Note: the PDK is modified. The flow below ran on ASAP7 with modified .lib files, in which the cells' delays, pin capacitances and power were randomly rescaled. The results are therefore not those of the original ASAP7. The other PDK files (.lef, .gds, wire RC) are unchanged.

File: config.mk
export PLATFORM = asap7
export DESIGN_NAME = booth_r4_serial_encoder_flat
export DESIGN_NICKNAME = d
export VERILOG_FILES = /design/src/rtl/booth_r4_serial_encoder_if.sv /design/src/rtl/booth_r4_serial_encoder.sv /design/src/flat_wrapper.sv
export SDC_FILE = /design/constraint.sdc
export NUM_CORES = 1
export LEC_CHECK = 0
export ABC_AREA = 1
export BUFFER_PORTS_ARGS = -buffer_cell BUFx2_ASAP7_75t_R
export CAP_MARGIN = 20
export CELL_PAD_IN_SITES_DETAIL_PLACEMENT = 0
export CELL_PAD_IN_SITES_GLOBAL_PLACEMENT = 1
export CORE_UTILIZATION = 40
export CORNER = TC
export CTS_CLUSTER_SIZE = 16
export DETAILED_ROUTE_END_ITERATION = 7
export GPL_TIMING_DRIVEN = 0
export PLACE_DENSITY_LB_ADDON = 0.1
export SYNTH_ARGS = -nofsm -noshare
export SYNTH_HDL_FRONTEND = slang
export SYNTH_SLANG_ARGS = --single-unit
export TC_NLDM_LIB_FILES = /design/modified/asap7sc7p5t_AO_RVT_TT_nldm_211120.lib /design/modified/asap7sc7p5t_INVBUF_RVT_TT_nldm_220122.lib /design/modified/asap7sc7p5t_OA_RVT_TT_nldm_211120.lib /design/modified/asap7sc7p5t_SIMPLE_RVT_TT_nldm_211120.lib /design/modified/asap7sc7p5t_SEQ_RVT_TT_nldm_220123.lib
File: constraint.sdc
# times in ps, capacitances in fF
create_clock -name clk -period 310 [get_ports clk]
set_input_delay 62 -clock clk [delete_from_list [all_inputs] [get_ports clk]]
set_output_delay 62 -clock clk [all_outputs]
set_load 2 [all_outputs]
File: src/rtl/booth_r4_serial_encoder_if.sv
// Operand-in / Booth-digit-out bus for booth_r4_serial_encoder.
// The slave modport is the encoder side. The master modport is the operand producer and digit consumer.
interface booth_r4_serial_encoder_if #(
  parameter int WIDTH  = 8,
  parameter bit SIGNED = 1'b1
);
  localparam int NDIG = SIGNED ? WIDTH / 2 : WIDTH / 2 + 1;
  localparam int IDXW = (NDIG > 1) ? $clog2(NDIG) : 1;

  // Both channels: a transfer happens on a rising edge where valid && ready.
  // Once valid is raised it holds, with its payload stable, until that transfer.
  // Ready may change freely and never feeds back combinationally into valid.
  logic             in_valid;
  logic             in_ready;
  logic [WIDTH-1:0] in_x;
  logic             dig_valid;
  logic             dig_ready;
  logic [2:0]       dig_code;
  logic [IDXW-1:0]  dig_idx;
  logic             dig_last;
  logic             busy;
  logic             dbg_state;

  modport master (
    output in_valid, in_x, dig_ready,
    input  in_ready, dig_valid, dig_code, dig_idx, dig_last, busy, dbg_state
  );

  modport slave (
    input  in_valid, in_x, dig_ready,
    output in_ready, dig_valid, dig_code, dig_idx, dig_last, busy, dbg_state
  );
endinterface

File: src/rtl/booth_r4_serial_encoder.sv
// Serial radix-4 Booth recoder: takes one operand and emits digits LSB first, code = {one, two, neg}.
// Optional BOOTH_SKIP_ZERO_EN: only nonzero-magnitude digits are emitted.
module booth_r4_serial_encoder #(
  parameter int WIDTH  = 8,
  parameter bit SIGNED = 1'b1
) (
  input logic clk,
  input logic rst_n,
  booth_r4_serial_encoder_if.slave bus
);
  localparam int NDIG = SIGNED ? WIDTH / 2 : WIDTH / 2 + 1;
  localparam int XW   = 2 * NDIG;
  localparam int IDXW = (NDIG > 1) ? $clog2(NDIG) : 1;

  localparam logic [0:0] S_IDLE = 1'b0;
  localparam logic [0:0] S_EMIT = 1'b1;

  logic [0:0]      state_q, state_d;
  logic [XW:0]     opnd_q, opnd_d;
  logic [IDXW-1:0] idx_q, idx_d;
  logic            ready_q;
  logic            load;
  logic [XW-1:0]   xe;
  logic [XW:0]     load_val;
  logic [2:0]      trip;
  logic [2:0]      code;
  logic            last;
  logic [IDXW-1:0] first_idx;
  logic [IDXW-1:0] next_idx;

  function automatic logic [2:0] booth_code(input logic [2:0] t);
    return {t[1] ^ t[0], (t[1] == t[0]) && (t[1] != t[2]), t[2]};
  endfunction

  assign xe       = XW'(bus.in_x);
  assign load_val = {xe, 1'b0};
  assign load     = (state_q == S_IDLE) && bus.in_valid && ready_q;
  assign trip     = 3'(opnd_q >> {idx_q, 1'b0});

`ifdef BOOTH_SKIP_ZERO_EN
  logic [NDIG-1:0] mask_q, mask_d, load_mask;

  function automatic logic [NDIG-1:0] nz_mask(input logic [XW:0] v);
    logic [2:0] t;
    nz_mask = '0;
    for (int k = 0; k < NDIG; k++) begin
      t = 3'(v >> (2 * k));
      nz_mask[k] = (t != 3'b000) && (t != 3'b111);
    end
  endfunction

  // Lowest set mask bit at or above 'from'; falls back to the top digit when none is set.
  function automatic logic [IDXW-1:0] first_set(input logic [NDIG-1:0] m, input int from);
    first_set = IDXW'(NDIG - 1);
    for (int k = NDIG - 1; k >= 0; k--) begin
      if (k >= from && m[k]) first_set = IDXW'(k);
    end
  endfunction

  always_comb begin
    load_mask = nz_mask(load_val);
    mask_d    = load ? load_mask : mask_q;
    first_idx = first_set(load_mask, 0);
    next_idx  = first_set(mask_q, int'(idx_q) + 1);
    last      = 1'b1;
    for (int k = 0; k < NDIG; k++) begin
      if (k > int'(idx_q) && mask_q[k]) last = 1'b0;
    end
    // An all-zero operand still yields one digit, forced to plain zero.
    code = (mask_q == '0) ? 3'b000 : booth_code(trip);
  end

  always_ff @(posedge clk or negedge rst_n) begin
    if (!rst_n) mask_q <= '0;
    else        mask_q <= mask_d;
  end
`else
  always_comb begin
    first_idx = '0;
    next_idx  = idx_q + 1'b1;
    last      = (idx_q == IDXW'(NDIG - 1));
    code      = booth_code(trip);
  end
`endif

  always_comb begin
    state_d = state_q;
    opnd_d  = opnd_q;
    idx_d   = idx_q;
    case (state_q)
      S_IDLE: begin
        if (load) begin
          opnd_d  = load_val;
          idx_d   = first_idx;
          state_d = S_EMIT;
        end
      end
      S_EMIT: begin
        if (bus.dig_ready) begin
          if (last) state_d = S_IDLE;
          else      idx_d   = next_idx;
        end
      end
      default: state_d = S_IDLE;
    endcase
  end

  // in_ready is registered from the next state so it stays low through reset.
  always_ff @(posedge clk or negedge rst_n) begin
    if (!rst_n) begin
      state_q <= S_IDLE;
      opnd_q  <= '0;
      idx_q   <= '0;
      ready_q <= 1'b0;
    end else begin
      state_q <= state_d;
      opnd_q  <= opnd_d;
      idx_q   <= idx_d;
      ready_q <= (state_d == S_IDLE);
    end
  end

  assign bus.in_ready  = ready_q;
  assign bus.dig_valid = (state_q == S_EMIT);
  assign bus.busy      = (state_q == S_EMIT);
  assign bus.dbg_state = state_q;
  assign bus.dig_code  = (state_q == S_EMIT) ? code : 3'b000;
  assign bus.dig_idx   = (state_q == S_EMIT) ? idx_q : '0;
  assign bus.dig_last  = (state_q == S_EMIT) && last;
endmodule

File: src/flat_wrapper.sv
// flat-port wrapper written by rule: the top's interface ports become plain ports
module booth_r4_serial_encoder_flat 
#(
  parameter int WIDTH  = 8,
  parameter bit SIGNED = 1'b1
)
  (clk, rst_n, bus_in_valid, bus_in_x, bus_dig_ready, bus_in_ready, bus_dig_valid, bus_dig_code, bus_dig_idx, bus_dig_last, bus_busy, bus_dbg_state);
  booth_r4_serial_encoder_if #(.WIDTH(WIDTH), .SIGNED(SIGNED)) bus_i ();
  input logic clk;
  input logic rst_n;
  input wire logic [$bits(bus_i.in_valid)-1:0] bus_in_valid;
  input wire logic [$bits(bus_i.in_x)-1:0] bus_in_x;
  input wire logic [$bits(bus_i.dig_ready)-1:0] bus_dig_ready;
  output wire logic [$bits(bus_i.in_ready)-1:0] bus_in_ready;
  output wire logic [$bits(bus_i.dig_valid)-1:0] bus_dig_valid;
  output wire logic [$bits(bus_i.dig_code)-1:0] bus_dig_code;
  output wire logic [$bits(bus_i.dig_idx)-1:0] bus_dig_idx;
  output wire logic [$bits(bus_i.dig_last)-1:0] bus_dig_last;
  output wire logic [$bits(bus_i.busy)-1:0] bus_busy;
  output wire logic [$bits(bus_i.dbg_state)-1:0] bus_dbg_state;
  assign bus_i.in_valid = bus_in_valid;
  assign bus_i.in_x = bus_in_x;
  assign bus_i.dig_ready = bus_dig_ready;
  assign bus_in_ready = bus_i.in_ready;
  assign bus_dig_valid = bus_i.dig_valid;
  assign bus_dig_code = bus_i.dig_code;
  assign bus_dig_idx = bus_i.dig_idx;
  assign bus_dig_last = bus_i.dig_last;
  assign bus_busy = bus_i.busy;
  assign bus_dbg_state = bus_i.dbg_state;
  booth_r4_serial_encoder #(.WIDTH(WIDTH), .SIGNED(SIGNED)) u_core (.clk(clk), .rst_n(rst_n), .bus(bus_i));
endmodule
File: asap7_excerpts/config.mk
# From asap7/config.mk (excerpt)
# The design's config.mk overrides what is set with ?=.
export DONT_USE_CELLS          = *x1p*_ASAP7* *xp*_ASAP7*
export DONT_USE_CELLS          += SDF* ICG*
export MIN_ROUTING_LAYER       ?= M2
export MIN_CLK_ROUTING_LAYER   ?= M4
export MAX_ROUTING_LAYER       ?= M7
File: asap7_excerpts/tech.lef
# From asap7/lef/asap7_tech_1x_201209.lef (excerpt)
LAYER M1
  TYPE ROUTING ;
  DIRECTION VERTICAL ;
  PITCH 0.036 ;
  WIDTH 0.018 ;
END M1
LAYER M2
  TYPE ROUTING ;
  DIRECTION HORIZONTAL ;
  WIDTH 0.018 ;
  PITCH 0.045 0.036 ;
END M2
LAYER M3
  TYPE ROUTING ;
  DIRECTION VERTICAL ;
  PITCH 0.036 ;
  WIDTH 0.018 ;
END M3
LAYER M4
  TYPE ROUTING ;
  DIRECTION HORIZONTAL ;
  PITCH 0.048 ;
  WIDTH 0.024 ;
END M4
LAYER M5
  TYPE ROUTING ;
  DIRECTION VERTICAL ;
  PITCH 0.048 ;
  WIDTH 0.024 ;
END M5
LAYER M6
  TYPE ROUTING ;
  DIRECTION HORIZONTAL ;
  PITCH 0.064 ;
  WIDTH 0.032 ;
END M6
LAYER M7
  TYPE ROUTING ;
  DIRECTION VERTICAL ;
  PITCH 0.064 ;
  WIDTH 0.032 ;
  TYPE ROUTING ;
  DIRECTION VERTICAL ;
END M7
# From asap7/lef/asap7sc7p5t_28_R_1x_220121a.lef (excerpt)
SITE asap7sc7p5t
  CLASS CORE ;
  SIZE 0.054 BY 0.270 ;
END asap7sc7p5t
File: asap7_excerpts/setRC.tcl
# From asap7/setRC.tcl (excerpt)
# kohm/um and fF/um, for estimates until the routed wires are extracted.
set_layer_rc -layer M2 -resistance 4.62311E-02 -capacitance 1.84542E-01
set_layer_rc -layer M3 -resistance 3.63251E-02 -capacitance 1.53955E-01
set_layer_rc -layer M4 -resistance 2.03083E-02 -capacitance 1.89434E-01
set_layer_rc -layer M5 -resistance 1.93005E-02 -capacitance 1.71593E-01
set_layer_rc -layer M6 -resistance 1.18619E-02 -capacitance 1.76146E-01
set_layer_rc -layer M7 -resistance 1.25311E-02 -capacitance 1.47030E-01
set_wire_rc -signal -resistance 3.23151E-02 -capacitance 1.73323E-01
set_wire_rc -clock -resistance 5.13971E-02 -capacitance 1.44549E-01
File: asap7_excerpts/modified/cells.lib
/* modified .lib (not the original values) */
/* An excerpt, not the whole library; the values are the modified ones that the flow read. Cells:
   for some kinds of gate, the type with the most instances after synthesis of run 1. It also covers
   part of the worst setup path after layout of run 1. Delay tables are given for some arcs of that
   path, cut to the rows and columns near its slews and loads. Where several tables fit an arc's
   edges, the slowest sets its delay; tables that set no delay on this path are left out. Further
   tables are examples, with their first few index points only. All files have the units and
   conditions of the first. Everything else is left out. */
/* /design/modified/asap7sc7p5t_AO_RVT_TT_nldm_211120.lib (modified) */
library (asap7sc7p5t_AO_RVT_TT_nldm_211120) {
  delay_model : table_lookup;
  capacitive_load_unit (1,ff);
  leakage_power_unit : "1pW";
  time_unit : "1ps";
  voltage_unit : "1V";
  input_threshold_pct_fall : 50;
  input_threshold_pct_rise : 50;
  nom_voltage : 0.7;
  output_threshold_pct_fall : 50;
  output_threshold_pct_rise : 50;
  slew_lower_threshold_pct_fall : 10;
  slew_lower_threshold_pct_rise : 10;
  slew_upper_threshold_pct_fall : 90;
  slew_upper_threshold_pct_rise : 90;
  lu_table_template (delay_template_7x7_x1) {
    variable_1 : input_net_transition;
    variable_2 : total_output_net_capacitance;
  }
  power_lut_template (power_template_7x7_x1) {
    variable_1 : input_transition_time;
    variable_2 : total_output_net_capacitance;
  }
  cell (AO21x1_ASAP7_75t_R) {
    area : 0.08748;
    leakage_power () {
      value : 163.8;
    }
    pin (Y) {
      direction : output;
      function : "(A1 * A2) + (B)";
      timing () {
        related_pin : "A1";
        timing_sense : positive_unate;
        timing_type : combinational;
        cell_rise (delay_template_7x7_x1) {
          index_1 ("5, 10, 20");
          index_2 ("0.72, 1.44");
          values ( \
            "15.3139, 18.3197", \
            "16.3315, 19.3358", \
            "18.2006, 21.2081" \
          );
        }
      }
      internal_power () {
        related_pin : "B";
        when : "(!A1 * !A2)";
        rise_power (power_template_7x7_x1) {
          index_1 ("5, 10");
          index_2 ("0.72, 1.44, 2.88");
          values ( \
            "0.0495253, 0.0515117, 0.053138", \
            "0.0474869, 0.0493611, 0.0510472" \
          );
        }
      }
    }
    pin (A1) {
      direction : input;
      capacitance : 0.578266;
      rise_capacitance : 0.578266;
      fall_capacitance : 0.569378;
    }
    pin (A2) {
      direction : input;
      capacitance : 0.592821;
      rise_capacitance : 0.592821;
      fall_capacitance : 0.592394;
    }
    pin (B) {
      direction : input;
      capacitance : 0.593566;
      rise_capacitance : 0.58709;
      fall_capacitance : 0.593566;
    }
  }
}
/* /design/modified/asap7sc7p5t_INVBUF_RVT_TT_nldm_220122.lib (modified) */
library (asap7sc7p5t_INVBUF_RVT_TT_nldm_211120) {
  lu_table_template (delay_template_7x7_x1) {
    variable_1 : input_net_transition;
    variable_2 : total_output_net_capacitance;
  }
  cell (BUFx3_ASAP7_75t_R) {
    area : 0.08748;
    pin (Y) {
      direction : output;
      function : "A";
      timing () {
        related_pin : "A";
        timing_sense : positive_unate;
        timing_type : combinational;
        cell_rise (delay_template_7x7_x1) {
          index_1 ("10, 20, 40");
          index_2 ("1.44, 2.88, 5.76");
          values ( \
            "20.0164, 22.8186, 27.7545", \
            "23.8672, 26.6416, 31.5444", \
            "29.9837, 32.8407, 37.8255" \
          );
        }
      }
    }
    pin (A) {
      direction : input;
      capacitance : 0.516264;
      rise_capacitance : 0.516264;
      fall_capacitance : 0.516244;
    }
  }
  cell (BUFx6f_ASAP7_75t_R) {
    area : 0.1458;
    leakage_power () {
      value : 585.259;
    }
    pin (Y) {
      direction : output;
      function : "A";
    }
    pin (A) {
      direction : input;
      capacitance : 0.986353;
      rise_capacitance : 0.985386;
      fall_capacitance : 0.986353;
    }
  }
  cell (INVx1_ASAP7_75t_R) {
    area : 0.04374;
    leakage_power () {
      value : 59.8558;
    }
    pin (Y) {
      direction : output;
      function : "!A";
      timing () {
        related_pin : "A";
        timing_sense : negative_unate;
        timing_type : combinational;
        cell_rise (delay_template_7x7_x1) {
          index_1 ("5, 10, 20");
          index_2 ("0.72, 1.44, 2.88");
          values ( \
            "5.59479, 7.97141, 12.6162", \
            "7.04648, 9.40888, 14.0234", \
            "9.39049, 12.3676, 17.1433" \
          );
        }
      }
    }
    pin (A) {
      direction : input;
      capacitance : 0.52074;
      rise_capacitance : 0.52074;
      fall_capacitance : 0.520503;
    }
  }
}
/* /design/modified/asap7sc7p5t_OA_RVT_TT_nldm_211120.lib (modified) */
library (asap7sc7p5t_OA_RVT_TT_nldm_211120) {
  lu_table_template (delay_template_7x7_x1) {
    variable_1 : input_net_transition;
    variable_2 : total_output_net_capacitance;
  }
  cell (OAI21x1_ASAP7_75t_R) {
    area : 0.11664;
    leakage_power () {
      value : 263.36;
    }
    pin (Y) {
      direction : output;
      function : "(!A1 * !A2) + (!B)";
    }
    pin (A1) {
      direction : input;
      capacitance : 0.967788;
      rise_capacitance : 0.967788;
      fall_capacitance : 0.954434;
    }
    pin (A2) {
      direction : input;
      capacitance : 0.828672;
      rise_capacitance : 0.828672;
      fall_capacitance : 0.828607;
    }
    pin (B) {
      direction : input;
      capacitance : 1.0881;
      rise_capacitance : 1.08624;
      fall_capacitance : 1.0881;
    }
  }
  cell (OAI22x1_ASAP7_75t_R) {
    area : 0.1458;
    pin (Y) {
      direction : output;
      function : "(!A1 * !A2) + (!B1 * !B2)";
      timing () {
        related_pin : "A1";
        timing_sense : negative_unate;
        timing_type : combinational;
        when : "(!A2 * B1 * !B2)";
        cell_fall (delay_template_7x7_x1) {
          index_1 ("5, 10");
          index_2 ("0.72, 1.44, 2.88");
          values ( \
            "7.72537, 9.48998, 12.9737", \
            "9.07973, 10.8228, 14.4042" \
          );
        }
      }
    }
    pin (A1) {
      direction : input;
      capacitance : 0.931135;
      rise_capacitance : 0.917171;
      fall_capacitance : 0.931135;
    }
    pin (A2) {
      direction : input;
      capacitance : 1.05113;
      rise_capacitance : 1.05113;
      fall_capacitance : 1.04947;
    }
    pin (B1) {
      direction : input;
      capacitance : 0.851511;
      rise_capacitance : 0.85005;
      fall_capacitance : 0.851511;
    }
    pin (B2) {
      direction : input;
      capacitance : 0.975957;
      rise_capacitance : 0.975957;
      fall_capacitance : 0.962481;
    }
  }
}
/* /design/modified/asap7sc7p5t_SIMPLE_RVT_TT_nldm_211120.lib (modified) */
library (asap7sc7p5t_SIMPLE_RVT_TT_nldm_211120) {
  lu_table_template (delay_template_7x7_x1) {
    variable_1 : input_net_transition;
    variable_2 : total_output_net_capacitance;
  }
  power_lut_template (power_template_7x7_x1) {
    variable_1 : input_transition_time;
    variable_2 : total_output_net_capacitance;
  }
  cell (AND2x2_ASAP7_75t_R) {
    area : 0.08748;
    leakage_power () {
      value : 199.215;
    }
    pin (Y) {
      direction : output;
      function : "(A * B)";
      timing () {
        related_pin : "A";
        timing_sense : positive_unate;
        timing_type : combinational;
        cell_rise (delay_template_7x7_x1) {
          index_1 ("5, 10, 20");
          index_2 ("1.44, 2.88");
          values ( \
            "15.3048, 18.127", \
            "16.2589, 19.0726", \
            "18.0771, 20.886" \
          );
        }
      }
    }
    pin (A) {
      direction : input;
      capacitance : 0.347995;
      rise_capacitance : 0.347995;
      fall_capacitance : 0.338474;
    }
    pin (B) {
      direction : input;
      capacitance : 0.378952;
      rise_capacitance : 0.378738;
      fall_capacitance : 0.378952;
    }
  }
  cell (NAND2x1_ASAP7_75t_R) {
    area : 0.08748;
    leakage_power () {
      value : 99.4467;
    }
    pin (Y) {
      direction : output;
      function : "(!A) + (!B)";
      timing () {
        related_pin : "B";
        timing_sense : negative_unate;
        timing_type : combinational;
        cell_rise (delay_template_7x7_x1) {
          index_1 ("5, 10, 20");
          index_2 ("0.72, 1.44");
          values ( \
            "8.419, 11.4826", \
            "10.162, 13.1686", \
            "13.3084, 16.7799" \
          );
        }
      }
    }
    pin (A) {
      direction : input;
      capacitance : 1.0595;
      rise_capacitance : 1.0595;
      fall_capacitance : 1.02075;
    }
    pin (B) {
      direction : input;
      capacitance : 1.05965;
      rise_capacitance : 1.05806;
      fall_capacitance : 1.05965;
    }
  }
  cell (NOR2x1_ASAP7_75t_R) {
    area : 0.08748;
    leakage_power () {
      value : 111.605;
    }
    pin (Y) {
      direction : output;
      function : "(!A * !B)";
      timing () {
        related_pin : "A";
        timing_sense : negative_unate;
        timing_type : combinational;
        cell_fall (delay_template_7x7_x1) {
          index_1 ("10, 20");
          index_2 ("0.72, 1.44");
          values ( \
            "8.06914, 9.97096", \
            "10.519, 12.6486" \
          );
        }
      }
      timing () {
        related_pin : "B";
        timing_sense : negative_unate;
        timing_type : combinational;
        cell_rise (delay_template_7x7_x1) {
          index_1 ("5, 10, 20, 40");
          index_2 ("0.72, 1.44, 2.88");
          values ( \
            "6.32935, 8.59543, 12.9881", \
            "7.47936, 9.80164, 14.1467", \
            "9.45398, 12.1854, 16.6497", \
            "12.0702, 15.7187, 21.4527" \
          );
        }
        cell_fall (delay_template_7x7_x1) {
          index_1 ("10, 20, 40");
          index_2 ("0.72, 1.44, 2.88");
          values ( \
            "6.97689, 8.88711, 12.6625", \
            "8.99522, 11.4223, 15.2976", \
            "11.7643, 15.0723, 20.1773" \
          );
        }
      }
      internal_power () {
        related_pin : "B";
        rise_power (power_template_7x7_x1) {
          index_1 ("5, 10, 20");
          index_2 ("0.72, 1.44");
          values ( \
            "0.114041, 0.116276", \
            "0.110425, 0.113864", \
            "0.107942, 0.109775" \
          );
        }
      }
    }
    pin (A) {
      direction : input;
      capacitance : 0.811102;
      rise_capacitance : 0.780632;
      fall_capacitance : 0.811102;
    }
    pin (B) {
      direction : input;
      capacitance : 0.823916;
      rise_capacitance : 0.823916;
      fall_capacitance : 0.821915;
    }
  }
  cell (OR2x2_ASAP7_75t_R) {
    area : 0.08748;
    leakage_power () {
      value : 177.219;
    }
    pin (Y) {
      direction : output;
      function : "(A) + (B)";
      timing () {
        related_pin : "A";
        timing_sense : positive_unate;
        timing_type : combinational;
        cell_rise (delay_template_7x7_x1) {
          index_1 ("5, 10");
          index_2 ("1.44, 2.88, 5.76");
          values ( \
            "12.8962, 15.2477, 19.4543", \
            "14.1258, 16.4884, 20.697" \
          );
        }
      }
    }
    pin (A) {
      direction : input;
      capacitance : 0.532053;
      rise_capacitance : 0.520231;
      fall_capacitance : 0.532053;
    }
    pin (B) {
      direction : input;
      capacitance : 0.546802;
      rise_capacitance : 0.546802;
      fall_capacitance : 0.545537;
    }
  }
  cell (TIEHIx1_ASAP7_75t_R) {
    area : 0.04374;
    leakage_power () {
      value : 1.0522;
    }
    pin (H) {
      direction : output;
      function : "1";
    }
  }
  cell (XNOR2x2_ASAP7_75t_R) {
    area : 0.16038;
    leakage_power () {
      value : 288.575;
    }
    pin (Y) {
      direction : output;
      function : "(A * B) + (!A * !B)";
      timing () {
        related_pin : "A";
        timing_sense : positive_unate;
        timing_type : combinational;
        when : "B";
        cell_rise (delay_template_7x7_x1) {
          index_1 ("5, 10");
          index_2 ("1.44, 2.88");
          values ( \
            "18.3222, 21.4143", \
            "19.2882, 22.3799" \
          );
        }
      }
    }
    pin (A) {
      direction : input;
      capacitance : 1.07965;
      rise_capacitance : 1.07492;
      fall_capacitance : 1.07965;
    }
    pin (B) {
      direction : input;
      capacitance : 1.04379;
      rise_capacitance : 1.04379;
      fall_capacitance : 0.927705;
    }
  }
}
/* /design/modified/asap7sc7p5t_SEQ_RVT_TT_nldm_220123.lib (modified) */
library (asap7sc7p5t_SEQ_RVT_TT_nldm_220123) {
  lu_table_template (delay_template_7x7) {
    variable_1 : input_net_transition;
    variable_2 : total_output_net_capacitance;
  }
  power_lut_template (passive_power_template_7x1) {
    variable_1 : input_transition_time;
  }
  cell (DFFASRHQNx1_ASAP7_75t_R) {
    area : 0.37908;
    leakage_power () {
      value : 429.947;
    }
    pin (QN) {
      direction : output;
      function : "IQN";
      timing () {
        related_pin : "CLK";
        timing_sense : non_unate;
        timing_type : rising_edge;
        cell_fall (delay_template_7x7) {
          index_1 ("20, 40");
          index_2 ("1.44, 2.88, 5.76");
          values ( \
            "62.5847, 71.5831, 84.8803", \
            "68.1931, 77.1942, 90.4953" \
          );
        }
      }
    }
    pin (CLK) {
      direction : input;
      capacitance : 0.472157;
      rise_capacitance : 0.472157;
      fall_capacitance : 0.470318;
      internal_power () {
        when : "(!D * !RESETN * !SETN * !QN)";
        rise_power (passive_power_template_7x1) {
          index_1 ("5, 10, 20");
          values ( \
            "0.154868, 0.153183, 0.150352" \
          );
        }
      }
    }
    pin (D) {
      direction : input;
      capacitance : 0.572913;
      rise_capacitance : 0.572913;
      fall_capacitance : 0.56993;
    }
    pin (RESETN) {
      direction : input;
      capacitance : 0.754586;
      rise_capacitance : 0.754586;
      fall_capacitance : 0.75207;
    }
    pin (SETN) {
      direction : input;
      capacitance : 1.10104;
      rise_capacitance : 1.09878;
      fall_capacitance : 1.10104;
    }
    ff (IQN,IQNN) {
      clear : "!SETN";
      clocked_on : "CLK";
      next_state : "!D";
      preset : "!RESETN";
    }
  }
}
# results with the modified .lib
# Use of the excerpt's cells after synthesis of run 1
# synth_cells_by_type
cell,count,total_area_um2
NOR2x1,25,2.187
DFFASRHQNx1,12,4.549
INVx1,10,0.437
AO21x1,6,0.525
OAI21x1,4,0.467
BUFx6f,3,0.437
OAI22x1,3,0.437
AND2x2,3,0.262
NAND2x1,2,0.175
XNOR2x2,1,0.160
BUFx3,1,0.087
OR2x2,1,0.087
TIEHIx1,1,0.044
other types (10),19,2.318
all cells,91,12.174

# Cell delays on the worst setup path of the routed design of run 1
# Extracted parasitics: loads include the wires, and delays are computed at the effective capacitance, not at the whole load.
# layout_path_start
kind,reg-to-output
launch_clk_at_ps,48.1
# layout_path_arcs
cell,arc,edges,wire_delay_in_ps,in_slew_ps,load_cap_fF,arc_delay_ps,t_out_ps
DFFASRHQNx1,CLK->QN,rise->fall,0.0,28.5,3.55,76.9,125.0
BUFx3,A->Y,fall->fall,0.3,43.2,0.90,32.8,158.1
NOR2x1,B->Y,fall->rise,0.1,9.6,1.08,8.5,166.7
NOR2x1,B->Y,rise->fall,0.1,12.9,1.16,8.8,175.5
NOR2x1,B->Y,fall->rise,0.2,10.9,1.45,10.0,185.7
NOR2x1,A->Y,rise->fall,0.1,15.0,1.10,10.3,196.1
NAND2x1,B->Y,fall->rise,0.0,10.7,1.06,11.8,208.0
BUFx3,A->Y,rise->rise,0.1,17.0,1.05,21.9,230.0
OAI22x1,A1->Y,rise->fall,0.1,9.1,0.72,8.8,238.9
BUFx3,A->Y,fall->fall,0.1,11.7,2.14,23.3,262.3
# layout_capture
t_arrival_ps,262.6
t_required_ps,248.0
slack_ps,-14.6

# results with the modified .lib
==> results.toml, run 1 <==
[finish]
stdcell_count = 171
syn2layout_area_growth_pct = 32.58
fill_cells = 190
n_antenna_cell = 0
fin_area_um2 = 16.14
post-route-util_pct = 54.80
drive_above_1_share_pct = 36.64
num-nets-final = 144

[synth]
synth-warning-count = 1
ys_types = 23
synth_fa_ha_area_share_pct = 0
synthSimpleGateAreaFrac_pct = 33.41
synth_top_area_share_pct = 37.37
synth_comb_area_leader = "simple AND/OR/NAND/NOR gates"
synth_area_um2 = 12.17
yosysTopAreaCell = "DFFASRHQNx1"
synth_area_leaders = "DFFASRHQNx1 (37%), NOR2x1 (18%), NOR3x1 (6.6%)"
synthCells = 91
synth_compound_area_share_pct = 14.37
synth_seq_cells = 12
yosysSeqAreaShare_pct = 37.37
postSynthAreaPerCell_um2 = 0.1338
synthXorXnorAreaFrac_pct = 1.317

[timing]
worst_slack_ps = -14.60
hold_slack_ps = 15.76
fmax_ghz = 3.081
setup_viol_count_final = 2
period_minus_slack_ps = 324.6
tightest_slew_ps = 65.30
finalSetupTns_ps = -28.54
min_period_over_period_pct = 104.7
finalMaxSlewViolations = 0
rsz0062_at_grt = "true"
hold_viol = 0
slew_headroom_pct = 79.59
fin_worst_skew_ps = 3.735

[setup_path]
crit_cells = 9
critPathBufInv = 3
critical_path.top_delay_family = "buffers and inverters"
critPathCaptureType = "primary output"
worstPathMaxFanout = 4
critical_path_class = "reg2out"
rr_worst_depth = 6
max_stage_delay_ps = 77
worstPathRequired_ps = 248
worstPathArrival_ps = 263
crit_chain = "BUFx3 -> NOR2x1 -> NOR2x1 -> NOR2x1 -> NOR2x1 -> NAND2x1 -> BUFx3 -> OAI22x1 -> BUFx3"
slowest_stage = "DFFASRHQNx1"
startpoint_type = "register"
critical_path.most_common_cell = "NOR2x1"

[placement]
place_hpwl_um = 159.9
dp_slack_ps = 32.48
gp_congestion = 0.4772
place_area_um2 = 15.35
dp.cells = 163
portBuffers = 21

[floorplanning]
die_width_um = 7.516
die_area_um2 = 56.49
core_um2 = 29.45
start_util_pct = 41.34
ios = 22
core.rowCount = 20
die_h_um = 7.516

[route]
drt_iter0_drc = 0
postRouteAntennaNets = 0
drt_first_pass_iters = 1
drc = 0
wl_um = 209
routedWlPerCell_um = 1.222
vias = 831
routed_via_density = 4.860

[global_routing]
grt_overflow = 0
grt.total_usage_pct = 4.980
grt_max_degree = 13
grt_pass1_wl_um = 359
grt_pass1_vias = 844

[worst_hold_path]
min_path_type = "in2async"

[clock_tree]
cts_buffer_depth = 2
cts_buffers = 3
cts_tree = "built"
h-tree-depth = 1
cts.clk_slew.worst_paths_ps = 29
root_buffer = "BUFx2"
clk_latency_ps = 48
cts_sinks = 12

[power]
power_uw = 301.2
ir_drop_v = 0.007276
p_per_area_mw_per_mm2 = 18660
leakagePower_nw = 15.68

[run_status]
outcome = "finished, violations left"
violations = "setup timing"

[run]
cap_violations = 0
## per-layer routing
layer	global-route usage, %	part of all wire (%)	up-vias	wire (um)
M1	-	-	346	-
M2	10.19	39	438	81
M3	9.617	47	35	98
M4	2.157	8.6	12	18
M5	2.570	4.8	0	10
M6	0	0	0	0
M7	0	0	-	0
## kinds of logic after synthesis
| kind of cell | count (synthesis) |
|---|---|
| AND/OR/NAND/NOR | 41 |
| buffers and inverters | 20 |
| AO/OA/AOI/OAI | 16 |
| flip-flops | 12 |
| XOR/XNOR | 1 |
| other | 1 |
## final timing paths
path	from	endpoint	slack, ps
max in group asynchronous	rst_n	u_core.opnd_q[8]$_DFFE_PN0P_	274
worst max-delay path	u_core.idx_q[0]$_DFFE_PN0P_	bus_dig_code[1]	-15
worst min-delay path	rst_n	u_core.bus.in_ready$_DFF_PN0_	16
min in group clk	bus_in_x[6]	u_core.opnd_q[7]$_DFFE_PN0P_	31
worst min register to register	u_core.opnd_q[1]$_DFFE_PN0P_	u_core.opnd_q[1]$_DFFE_PN0P_	68
worst max register to register	u_core.bus.busy$_DFF_PN0_	u_core.opnd_q[3]$_DFFE_PN0P_	112
## cells in the mapped netlist
master / count
NOR2x1: 25
DFFASRHQNx1: 12
INVx1: 10
AO21x1: 6
NOR3x1: 5
OAI21x1: 4
AND2x2: 3
AND3x1: 3
BUFx6f: 3
OAI22x1: 3
AO21x2: 2
BUFx2: 2
INVx2: 2
NAND2x1: 2
AND2x4: 1
AOI21x1: 1
BUFx12f: 1
BUFx3: 1
BUFx4f: 1
NOR2x2: 1
OR2x2: 1
TIEHIx1: 1
XNOR2x2: 1
## power breakdown
group	switching, mW	internal, mW
clock network	0.0154	0.0135
logic	0.122	0.0850
registers	0.0195	0.0458
total	0.157	0.144
## final cells by class
class	count	area [um2]	share of cell area [%]
Tie cell	12	0.5249	3.252
Buffer	7	0.9623	5.962
Timing Repair Buffer	26	2.041	12.65
Clock buffer	4	0.3645	2.258
Multi-Input combinational cell	58	5.978	37.04
Tap cell	40	1.166	7.227
Sequential cell	12	4.549	28.18
Inverter	12	0.5540	3.433
## state kept, by name, summed over array words and instances, names as in the netlist
| register | flops |
|---|---|
| u_core.idx_q | 2 |
| u_core.bus.busy | 1 |
| u_core.opnd_q | 8 |
| u_core.bus.in_ready | 1 |
## timing repair
item / in CTS / in global routing
hold buffers: 0 / 0
gates resized for setup: 4 / 0
setup buffers: 4 / 0
gates cloned: 1 / 0
endpoints found under the setup margin: 2 / 3
pin swaps: 3 / 1
## cells in the final DEF, fill, tap and decap left out, drive strengths merged
cell type	count
AND2	4
AND3	3
AO21	8
AOI21	1
BUF	37
DFFASRHQN	12
INV	12
NAND2	2
NOR2	26
NOR3	5
OAI21	4
OAI22	3
OR2	1
TIEHI	12
XNOR2	1
(Power assumes the default switching activity.)
==> run 2: changes to the inputs <==
Settings changed: ABC_AREA 1 to unset.
# results with the modified .lib
==> results.toml, run 2 <==
[floorplanning]
die_h_um = 7.314
start_util_pct = 42.05
die_width_um = 7.314
core.rowCount = 19
ios = 22
die_area_um2 = 53.49
core_um2 = 26.87

[run_status]
outcome = "finished, violations left"
violations = "setup timing"

[route]
routedWlPerCell_um = 1.200
drt_iter0_drc = 12
routed_via_density = 4.961
postRouteAntennaNets = 0
vias = 769
drc = 0
drt_first_pass_iters = 2
wl_um = 186

[placement]
portBuffers = 21
gp_congestion = 0.4744
place_hpwl_um = 154
dp_slack_ps = 28.21

[setup_path]
timing.rr.start = "u_core.bus.busy$_DFF_PN0_"
startpoint = "u_core.idx_q[0]$_DFFE_PN0P_"
worstPathArrival_ps = 265
worstPathMaxFanout = 5
rr_worst_depth = 6
critical_path_class = "reg2out"
worstPathRequired_ps = 248
timing.rr.end = "u_core.opnd_q[3]$_DFFE_PN0P_"
rrSetupSlack_ps = 103
endpoint = "bus_dig_code[1]"
critPathCaptureType = "primary output"
startpoint_type = "register"

[timing]
slew_headroom_pct = 80.21
rsz0062_at_grt = "true"
hold_viol = 0
worst_slack_ps = -16.71
finalMaxSlewViolations = 0
period_minus_slack_ps = 326.7
tightest_slew_ps = 63.32
fin_worst_skew_ps = 3.162
min_period_over_period_pct = 105.4
fmax_ghz = 3.061
setup_viol_count_final = 2

[synth]
ys_types = 23
synth-main-ff-cell = "DFFASRHQNx1"
yosysSeqAreaShare_pct = 40.26
synth_seq_cells = 12
yosysTopAreaCell = "DFFASRHQNx1"
synth-warning-count = 1
async_reset_ff_share_pct = 100.0
synth_area_leaders = "DFFASRHQNx1 (40%), OA21x2 (7.2%), NAND2x1 (7.0%)"
synth_top_area_share_pct = 40.26
synth.most_common_cell = "DFFASRHQNx1"
synth_area_um2 = 11.30
postSynthAreaPerCell_um2 = 0.1413
synth_top_cells_by_count = "DFFASRHQNx1 (12), INVx1 (9), NAND2x1 (9)"
synthCells = 80

[clock_tree]
clk_latency_ps = 47
root_buffer = "BUFx2"
cts_sinks = 12
cts_buffer_depth = 2
cts_buffers = 3
cts_tree = "built"
cts.clk_slew.worst_paths_ps = 25
h-tree-depth = 1

[finish]
syn2layout_area_growth_pct = 32.51
reg_top3 = "u_core.opnd_q (8), u_core.idx_q (2)"
n_antenna_cell = 0
final_cell_mix = "BUFx2 (24), DFFASRHQNx1 (12), TIEHIx1 (12)"
num-nets-final = 131
regMostFlops = "u_core.opnd_q"
layout.cells.most_common = "BUFx2"
fill_cells = 152
drive_above_1_share_pct = 48.72
post-route-util_pct = 55.72
largest_reg_flops = 8

[global_routing]
grt_pass1_wl_um = 319
grt.total_usage_pct = 4.868
grt_overflow = 0
grt_max_degree = 13
grt_pass1_vias = 762

[power]
p_per_area_mw_per_mm2 = 18010
ir_drop_v = 0.007661
power_uw = 269.7
leakagePower_nw = 15.43

[worst_hold_path]
min_path_type = "in2async"

[run]
cap_violations = 0
[run 2: cell count changes in the layout (fill, tap and decap cells not counted), sizes merged, moves of 4 or more]
cell and delta:
BUF -4, NAND2 +7, NOR2 -23, NOR3 -4, OA21 +8, OA211 +5
[run 2: timing repair]
item,CTS,global route
pin swaps,5,3
hold buffers,0,0
endpoints found under the hold margin,0,0
gates resized for setup,4,1
cloned,0,0
setup buffers,2,0
setup endpoints to repair,2,3
[run 2: per-layer routing]
layer	global-route usage, %	up-vias	wire, um
M7	0	-	0
M6	0	0	0
M5	2.492	0	10
M4	2.275	14	16
M3	9.248	35	79
M2	10.01	395	79
M1	-	325	-
[run 2: kinds of logic after synthesis]
| logic type | after synthesis | share of synthesized area (%) |
|---|---|---|
| other | 1 | 0.3871 |
| buffers and inverters | 18 | 12.77 |
| AO/OA/AOI/OAI | 25 | 27.35 |
| flip-flops | 12 | 40.26 |
| AND/OR/NAND/NOR | 24 | 19.23 |
[run 2: where the power goes]
part / leakage, nW / internal (mW) / switching (mW)
clock network: 0.293 / 0.00737 / 0.0135
logic: 11.9 / 0.0863 / 0.101
registers: 3.24 / 0.0460 / 0.0157
total: 15.4 / 0.140 / 0.130
[run 2: metrics by stage]
stage,hold WS (ps),TNS (ps),area [um2],cells
after floorplan,41.05,0,11.78,91
after global placement,58.53,0,14.42,150
final,17.77,-31.12,14.97,155
after CTS,17.47,-38.48,14.96,155
after detailed placement,59.92,0,14.42,150
after global routing,15.76,-50.18,14.97,155
[run 2: worst min path at each step]
stage	startpoint	endpoint	slack, ps	depth (start not counted)
2_1_floorplan	rst_n	u_core.bus.busy$_DFF_PN0_	41	0
3_3_place_gp	u_core.opnd_q[6]$_DFFE_PN0P_	u_core.opnd_q[6]$_DFFE_PN0P_	59	1
3_5_place_dp	u_core.opnd_q[6]$_DFFE_PN0P_	u_core.opnd_q[6]$_DFFE_PN0P_	60	1
4_1_cts	rst_n	u_core.opnd_q[6]$_DFFE_PN0P_	17	1
5_1_grt	rst_n	u_core.opnd_q[6]$_DFFE_PN0P_	16	1
6_report	rst_n	u_core.opnd_q[6]$_DFFE_PN0P_	18	1
[run 2: critical path, stage by stage, from the launching register on]
cell and delay [ps]:
DFFASRHQNx1 76, BUFx3 31, NAND2x1 8, OA211x2 32
OA211x2 27, AO22x2 24, BUFx6f 20
[run 2: area by class of cell]
type	instances	area (um2)	area share, %
inverter	11	0.5540	3.700
clock buffer	3	0.2187	1.461
buffer	7	0.8894	5.940
tie	12	0.5249	3.505
tap	38	1.108	7.400
timing repair buffer	23	1.866	12.46
sequential	12	4.549	30.38
multi-input combinational	49	5.263	35.15
